<file path="config.mk">
export PLATFORM = asap7
export DESIGN_NAME = hazard_ctrl
export DESIGN_NICKNAME = d
export VERILOG_FILES = /design/src/rtl/hazard_ctrl.sv
export SDC_FILE = /design/constraint.sdc
export NUM_CORES = 1
export LEC_CHECK = 0
export BUFFER_PORTS_ARGS = -buffer_cell BUFx3_ASAP7_75t_R
export CORE_MARGIN = 1
export CORE_UTILIZATION = 55
export CORNER = WC
export CTS_CLUSTER_DIAMETER = 10
export DETAILED_ROUTE_END_ITERATION = 8
export GPL_TIMING_DRIVEN = 0
export HOLD_SLACK_MARGIN = 2.0
export PLACE_DENSITY = 0.9
export SLEW_MARGIN = 40
export SYNTH_ARGS = -nofsm -noshare
export SYNTH_HDL_FRONTEND = slang
export SYNTH_SLANG_ARGS = --single-unit
</file>
<file path="constraint.sdc">
# times in ps, capacitances in fF
create_clock -name clk -period 840 [get_ports clk]
set_input_delay 84 -clock clk [delete_from_list [all_inputs] [get_ports clk]]
set_output_delay 84 -clock clk [all_outputs]
set_load 5 [all_outputs]
</file>
<file path="src/rtl/hazard_ctrl.sv">
// hazard_ctrl - pipeline hazard controller for the 5-stage RV64 core.
//
// It detects load-use hazards, taken branches and data-memory wait. From
// these it drives the PC enable, the IF/ID write and flush controls, the
// ID/EX bubble and a global freeze. A small FSM with a down-counter
// sequences multi-cycle stalls and flushes, so no hazard is detected twice.
// All outputs are Mealy: they come from the current state and the inputs
// of the current cycle.
//
// Ports:
//   clk, reset         clock; asynchronous, active-high reset
//   i_id_rs1/rs2       source registers of the instruction in ID
//   i_id_uses_rs1/rs2  the ID instruction reads rs1/rs2
//   i_idex_mem_read    the instruction in ID/EX is a load
//   i_idex_rd          destination register of the instruction in ID/EX
//   i_ex_branch_taken  a branch or jump resolved taken in EX
//   i_mem_busy         data memory is not ready
//   o_pc_write_en      PC update enable
//   o_ifid_write_en    IF/ID update enable
//   o_ifid_flush       IF/ID loads a NOP
//   o_idex_bubble      zeroes ID/EX on the next edge
//   o_pipe_freeze      holds EX/MEM and MEM/WB
//   o_hazard_state     current FSM state (debug)
//
// Optional feature, macro HAZARD_PERF_EN: adds three saturating 32-bit
// performance counters (o_perf_stall_cnt, o_perf_flush_cnt,
// o_perf_freeze_cnt).

module hazard_ctrl #(
   parameter int LOAD_STALL_CYCLES = 1,
   parameter int FLUSH_CYCLES      = 2,
   parameter int CNT_W             = 4
) (
   input  logic       clk,
   input  logic       reset,
   input  logic [4:0] i_id_rs1,
   input  logic [4:0] i_id_rs2,
   input  logic       i_id_uses_rs1,
   input  logic       i_id_uses_rs2,
   input  logic       i_idex_mem_read,
   input  logic [4:0] i_idex_rd,
   input  logic       i_ex_branch_taken,
   input  logic       i_mem_busy,
   output logic       o_pc_write_en,
   output logic       o_ifid_write_en,
   output logic       o_ifid_flush,
   output logic       o_idex_bubble,
   output logic       o_pipe_freeze,
   output logic [1:0] o_hazard_state
`ifdef HAZARD_PERF_EN
   ,
   output logic [31:0] o_perf_stall_cnt,
   output logic [31:0] o_perf_flush_cnt,
   output logic [31:0] o_perf_freeze_cnt
`endif
);

   typedef enum logic [1:0] {
      RUN    = 2'd0,
      LSTALL = 2'd1,
      FLUSH  = 2'd2,
      MWAIT  = 2'd3
   } state_t;

   localparam logic [CNT_W-1:0] LSTALL_RELOAD =
      (LOAD_STALL_CYCLES > 1) ? CNT_W'(LOAD_STALL_CYCLES - 2) : '0;
   localparam logic [CNT_W-1:0] FLUSH_RELOAD =
      (FLUSH_CYCLES > 1) ? CNT_W'(FLUSH_CYCLES - 2) : '0;

   state_t           r_state, w_state_nxt;
   state_t           r_saved_state, w_saved_state_nxt;
   state_t           w_eff_state;
   logic [CNT_W-1:0] r_cnt, w_cnt_nxt;
   logic [CNT_W-1:0] r_saved_cnt, w_saved_cnt_nxt;
   logic [CNT_W-1:0] w_eff_cnt;
   logic             w_load_use;
   logic             w_pc_we, w_ifid_we, w_flush, w_bubble, w_freeze;

   assign w_load_use = i_idex_mem_read & (i_idex_rd != 5'd0) &
                       ((i_id_uses_rs1 & (i_id_rs1 == i_idex_rd)) |
                        (i_id_uses_rs2 & (i_id_rs2 == i_idex_rd)));

   // On the cycle mem_busy drops, MWAIT behaves exactly like the saved
   // state with the saved count, so one decode serves both cases.
   always_comb begin
      w_eff_state = r_state;
      w_eff_cnt   = r_cnt;
      if (r_state == MWAIT) begin
         w_eff_state = r_saved_state;
         w_eff_cnt   = r_saved_cnt;
      end
   end

   always_comb begin
      w_state_nxt       = r_state;
      w_cnt_nxt         = r_cnt;
      w_saved_state_nxt = r_saved_state;
      w_saved_cnt_nxt   = r_saved_cnt;
      w_pc_we           = 1'b0;
      w_ifid_we         = 1'b0;
      w_flush           = 1'b0;
      w_bubble          = 1'b0;
      w_freeze          = 1'b0;

      if (i_mem_busy) begin
         w_freeze    = 1'b1;
         w_state_nxt = MWAIT;
         if (r_state != MWAIT) begin
            w_saved_state_nxt = r_state;
            w_saved_cnt_nxt   = r_cnt;
         end
      end else if (i_ex_branch_taken) begin
         w_pc_we   = 1'b1;
         w_ifid_we = 1'b1;
         w_flush   = 1'b1;
         w_bubble  = 1'b1;
         if (FLUSH_CYCLES > 1) begin
            w_state_nxt = FLUSH;
            w_cnt_nxt   = FLUSH_RELOAD;
         end else begin
            w_state_nxt = RUN;
            w_cnt_nxt   = '0;
         end
      end else begin
         case (w_eff_state)
            LSTALL: begin
               w_bubble = 1'b1;
               if (w_eff_cnt == '0) begin
                  w_state_nxt = RUN;
                  w_cnt_nxt   = '0;
               end else begin
                  w_state_nxt = LSTALL;
                  w_cnt_nxt   = w_eff_cnt - 1'b1;
               end
            end
            FLUSH: begin
               w_pc_we   = 1'b1;
               w_ifid_we = 1'b1;
               w_flush   = 1'b1;
               w_bubble  = 1'b1;
               if (w_eff_cnt == '0) begin
                  w_state_nxt = RUN;
                  w_cnt_nxt   = '0;
               end else begin
                  w_state_nxt = FLUSH;
                  w_cnt_nxt   = w_eff_cnt - 1'b1;
               end
            end
            default: begin
               w_cnt_nxt = '0;
               if (w_load_use) begin
                  w_bubble = 1'b1;
                  if (LOAD_STALL_CYCLES > 1) begin
                     w_state_nxt = LSTALL;
                     w_cnt_nxt   = LSTALL_RELOAD;
                  end else begin
                     w_state_nxt = RUN;
                  end
               end else begin
                  w_pc_we     = 1'b1;
                  w_ifid_we   = 1'b1;
                  w_state_nxt = RUN;
               end
            end
         endcase
      end

      // While reset is held the pipe loads NOPs and nothing advances.
      if (reset) begin
         w_pc_we   = 1'b0;
         w_ifid_we = 1'b0;
         w_flush   = 1'b1;
         w_bubble  = 1'b1;
         w_freeze  = 1'b0;
      end
   end

   always_ff @(posedge clk or posedge reset) begin
      if (reset) begin
         r_state       <= RUN;
         r_cnt         <= '0;
         r_saved_state <= RUN;
         r_saved_cnt   <= '0;
      end else begin
         r_state       <= w_state_nxt;
         r_cnt         <= w_cnt_nxt;
         r_saved_state <= w_saved_state_nxt;
         r_saved_cnt   <= w_saved_cnt_nxt;
      end
   end

   assign o_pc_write_en   = w_pc_we;
   assign o_ifid_write_en = w_ifid_we;
   assign o_ifid_flush    = w_flush;
   assign o_idex_bubble   = w_bubble;
   assign o_pipe_freeze   = w_freeze;
   assign o_hazard_state  = r_state;

`ifdef HAZARD_PERF_EN
   logic [31:0] r_perf_stall, r_perf_flush, r_perf_freeze;

   // Counters only advance with reset low, so reset cycles never count.
   always_ff @(posedge clk or posedge reset) begin
      if (reset) begin
         r_perf_stall  <= '0;
         r_perf_flush  <= '0;
         r_perf_freeze <= '0;
      end else begin
         if (w_bubble && !w_flush && (r_perf_stall != '1))
            r_perf_stall <= r_perf_stall + 32'd1;
         if (w_flush && (r_perf_flush != '1))
            r_perf_flush <= r_perf_flush + 32'd1;
         if (w_freeze && (r_perf_freeze != '1))
            r_perf_freeze <= r_perf_freeze + 32'd1;
      end
   end

   assign o_perf_stall_cnt  = r_perf_stall;
   assign o_perf_flush_cnt  = r_perf_flush;
   assign o_perf_freeze_cnt = r_perf_freeze;
`endif

endmodule

</file>
# --- After elaboration in Yosys (flattened, before gate mapping) ---
# Cells that the tools add are included.
# Widths: inputs -> output; s select.
op_classes:
  n_addsub: 1
  n_eq_ne: 6
  muxes: 26
  bitwise_logic: 5
  n_reduce_logical: 4
op_table:
  columns: ["operator", "count"]
  rows:
  - ["$mux 1", 16]
  - ["$mux 4", 4]
  - ["$eq 5x5->1", 2]
  - ["$mux 2", 4]
  - ["$reduce_bool 5->1", 1]
  - ["$and 1x1->1", 4]
  - ["$eq 2x2->1 const B", 2]
  - ["$logic_not 4->1", 1]
  - ["$pmux 2 s2", 1]
  - ["$sub 4x1->4 const B", 1]
  - ["$eq 2x1->1 const B", 1]
  - ["$ne 2x2->1 const B", 1]
  - ["$pmux 1 s2", 1]
  - ["$reduce_and 2->1", 1]
  - ["$reduce_or 2->1", 1]
  - ["$or 1x1->1", 1]
word_totals:
  reg_bits: 12
  in_bits: 22
  out_inout_bits: 7
  elab_cells: 46

# --- Depth between registers and ports, before layout ---
logic_depth:
  word_depth: 9
  ltp_mapped: 6
  depth_no_buf: 4

# --- Least setup slack after synthesis ---
# Ideal clock, no wire load.
synth_path:
  path_type: "reg-to-output"
  from: "reg r_state[0] (netlist: o_hazard_state[0])"
  to: "out o_pc_write_en"
  arrival_ps: 418.6
  required_time_ps: 756.0
  slack_ps: 337.4
  stages_incl_launch_ff: 6
  n_path_buf: 1
  cell_sequence: "DFFASRHQNx1 -> INVx1 -> OA21x2 -> OA211x2 -> AOI211x1 -> BUFx2"
synth_between:
  elab_chain_cells: 7
  word_cells_on_any_way: 8
  cone_classes: "eq/ne (3); mux (5)"
synth_lines:
  columns: ["element", "line", "text"]
  rows:
  - ["from (decl)", "70", "state_t r_state, w_state_nxt;"]
  - ["from (signal assigned)", "185", "r_state <= w_state_nxt;"]
  - ["$eq 2x2->1", "88", "if (r_state == MWAIT) begin"]
  - ["$mux 2 (*)", "88", null]
  - ["$eq 2x2->1 / $eq 2x1->1 (equally long branches)", null, null]
  - ["$pmux 1 s2 (*)", null, null]
  - ["$mux 1 (*) (3 in a row)", null, null]
  - ["to (decl)", "44", "output logic o_pc_write_en,"]
# Every way passes the cells marked *; elsewhere a longest branch is shown, timed or not.

# --- Worst setup path after layout ---
layout_path:
  from: "reg r_state[0] (netlist: o_hazard_state[0])"
  to: "out o_pc_write_en"
layout_between:
  elab_chain_cells: 7
  word_cells_on_any_way: 8
  cone_classes: "eq/ne (3); mux (5)"
layout_lines:
  columns: ["element", "line", "text"]
  rows:
  - ["$eq 2x2->1", "88", null]
  - ["$mux 2 (*)", "88", null]
  - ["$eq 2x2->1 / $eq 2x1->1 (equally long branches)", "125", "case (w_eff_state)"]
  - ["$pmux 1 s2 (*)", "125", null]
  - ["$mux 1 (*)", "112", "end else if (i_ex_branch_taken) begin"]
  - ["$mux 1 (*)", "105", "if (i_mem_busy) begin"]
  - ["$mux 1 (*)", "169", "if (reset) begin"]
# Marked as above.

==> results.sh <==
export IMPL_leakage_uw=0.190
export IMPL_fin_util_pct=75.4
export IMPL_multi_input_area_sq_um=8.02
export IMPL_maxSlewHeadroom_pct=46.6
export IMPL_max_stage_delay_ps=140
export IMPL_syn_avg_cell_area_sq_um=0.136
export IMPL_tightest_slew_ps=171
export IMPL_grt_usage_pct=7.60
export IMPL_drc=0
export IMPL_grt_max_degree=14
export IMPL_arrival_ps=473
export IMPL_seqCellArea_sq_um=4.55
export IMPL_post_cts_resize_count=0
export IMPL_maxCapViolations=0
export IMPL_die_height_um=7.01
export IMPL_rsz0062_at_grt="false"
export IMPL_clock_fmax_mhz=1800
export IMPL_diodes=0
export IMPL_fill_cells=130
export IMPL_drt_total_wl_um=288
export IMPL_drive_gt1_share_pct=56.6
export IMPL_path_max_fanout=7
export IMPL_first_global_vias=1065
export IMPL_cts_tree="built"
export IMPL_path_class="register to output pin"
export IMPL_postCtsHoldBufs=0
export IMPL_clk_pin_slew_ps=36
export IMPL_first_pass_iters=2
export IMPL_hold_path_class="primary input to async pin"
export IMPL_period_minus_slack_ps=557
export IMPL_hold_viol_final=0
export IMPL_synth_area_top_cells="DFFASRHQNx1 33%, XNOR2x2 14%, OA21x2 11%"
export IMPL_worstSkewPairLatency_ps=61
export IMPL_syn_to_final_growth_pct=31.6
export IMPL_initial_core_util_pct=57.2
export IMPL_drt_iter0_markers=39
export IMPL_tns_ps=0
export IMPL_gp_congestion=0.485
export IMPL_timing_final_crit_share_pct=66.3
export IMPL_grt_overflow=0
export IMPL_power_density_nw_per_um2=4510
export IMPL_num_vias=1086
export IMPL_setup_violations=0
export IMPL_ys_ff_latch=12
export IMPL_num_io_pins=29
export IMPL_peakVddDrop_v=0.00171
export IMPL_die_w_um=7.01
export IMPL_postSynthCellCount=102
export IMPL_layout_nets=168
export IMPL_coreArea_sq_um=24.1
export IMPL_num_rows=18
export IMPL_startpoint_type="register"
export IMPL_wl_per_cell_um=1.59
export IMPL_skew_ps=4.23
export IMPL_post_cts_setup_buffer_count=0
export IMPL_ys_seq_area_share_pct=32.9
export IMPL_worst_path_max_delay_cell="DFFASRHQNx1"
export IMPL_yosysWarnings=1
export IMPL_cp_required_ps=756
export IMPL_portBuffers=28
export IMPL_cts_root_buffer="BUFx2"
export IMPL_htreeDepth=1
export IMPL_clock_path_buffers=2
export IMPL_drv_slew=0
export IMPL_vias_per_cell=6.00
export IMPL_dieArea_sq_um=49.2
export IMPL_ant_nets=0
export IMPL_status="finished clean"
export IMPL_cts_made_buffers=3
export IMPL_grt_pass1_wl_um=473
export IMPL_path_cells="OR2x6, OA21x2, OA211x2, AOI211x1, BUFx2, BUFx3"
export IMPL_hpwlAfterDp_um=239
export IMPL_r2r_cells=5
export IMPL_cts_sinks=12
export IMPL_cp_end_kind="output pin"
export IMPL_synth_area_leader_cell="DFFASRHQNx1"
export IMPL_syn_area_sq_um=13.8
export IMPL_synth_top_cell_area_share_pct=32.9
export IMPL_ys_types=25
==> stage by stage <==
step	cell area [sq um]	instances	power, uW	worst slack, ps	hold slack [ps]
after floorplan	14.3	113	63.6	337	97.2
after global placement	17.8	177	70.4	362	107
after detailed placement	17.8	177	71.5	356	108
after CTS	18.2	181	82.0	283	58.3
after global routing	18.2	181	84.9	265	59.8
final	18.2	181	82.1	283	59.1
==> state kept, by name (all words and copies together), names as in the netlist <==
register,cells
r_saved_state,2
o_hazard_state,2
r_cnt,4
r_saved_cnt,4
==> logic make-up (layout without fill, tap and decap cells) <==
group,Yosys count,in the layout,share of synthesized area (%)
AO/OA/AOI/OAI,32,32,25.1
AND/OR/NAND/NOR,26,26,17.8
buffers and inverters,18,50,8.76
XOR/XNOR,13,13,15.1
flip-flops,12,12,32.9
other,1,12,0.316
==> Yosys cell counts <==
cell type     n
OA21x2       15
DFFASRHQNx1  12
XNOR2x2      12
INVx1        10
NAND2x1       8
AO21x1        5
BUFx2         5
AND2x2        4
AO32x1        4
NOR2x1        4
OA211x2       3
OR2x2         3
AND4x2        2
AOI21x1       2
BUFx6f        2
OR3x1         2
AO22x1        1
AOI211x1      1
AOI22x1       1
BUFx5         1
OR2x4         1
OR2x6         1
OR4x1         1
TIEHIx1       1
XOR2x2        1
==> area by class of cell <==
cell class	count	area share, %
buffer	8	4.25
multi-input combinational	71	44.1
inverter	10	2.40
tie	12	2.88
timing repair buffer	28	13.5
tap	36	5.77
sequential	12	25.0
clock buffer	4	2.16
==> cells in the final DEF (no fill, tap or decap), types with 3 or more instances in the layout <==
| cell type | count |
|---|---|
| OA211x2 | 3 |
| BUFx3 | 28 |
| NOR2x1 | 4 |
| INVx1 | 10 |
| XNOR2x2 | 12 |
| AO21x1 | 5 |
| TIEHIx1 | 12 |
| OR2x2 | 3 |
| DFFASRHQNx1 | 12 |
| AO32x1 | 4 |
| BUFx2 | 8 |
| AND2x2 | 4 |
| OA21x2 | 15 |
| NAND2x1 | 8 |
==> per-layer routing <==
metal	wire length (um)	GRT usage (%)	share of wire [%]	vias up
M7	0	0	0	-
M6	0	0	0	0
M5	16	3.10	5.6	0
M4	33	2.86	11	27
M3	154	17.2	53	94
M2	84	13.8	29	551
M1	-	-	-	414
==> critical path: cells and delay by family (launching register included) <==
family / cells / cell delay [ps]
flip-flops: 1 / 140
AO/OA/AOI/OAI: 3 / 138
buffers and inverters: 2 / 69
AND/OR/NAND/NOR: 1 / 64
==> power breakdown <==
part	switching [uW]	internal [uW]	leakage, uW
Combinational	19.7	26.5	0.155
Clock	4.47	5.97	0.00613
Sequential	5.28	20.1	0.0290
==> worst paths after layout <==
kind                                    from                 to  slack [ps]
max                        o_hazard_state[0]      o_pc_write_en         283
min                                    reset  o_hazard_state[1]          59
max reg2reg                o_hazard_state[0]           r_cnt[1]         432
min reg2reg                   r_saved_cnt[2]     r_saved_cnt[2]         108
max in group asynchronous              reset           r_cnt[2]         739
min in group clk           i_ex_branch_taken  o_hazard_state[1]          82
Power figures use the tool's default switching activity.
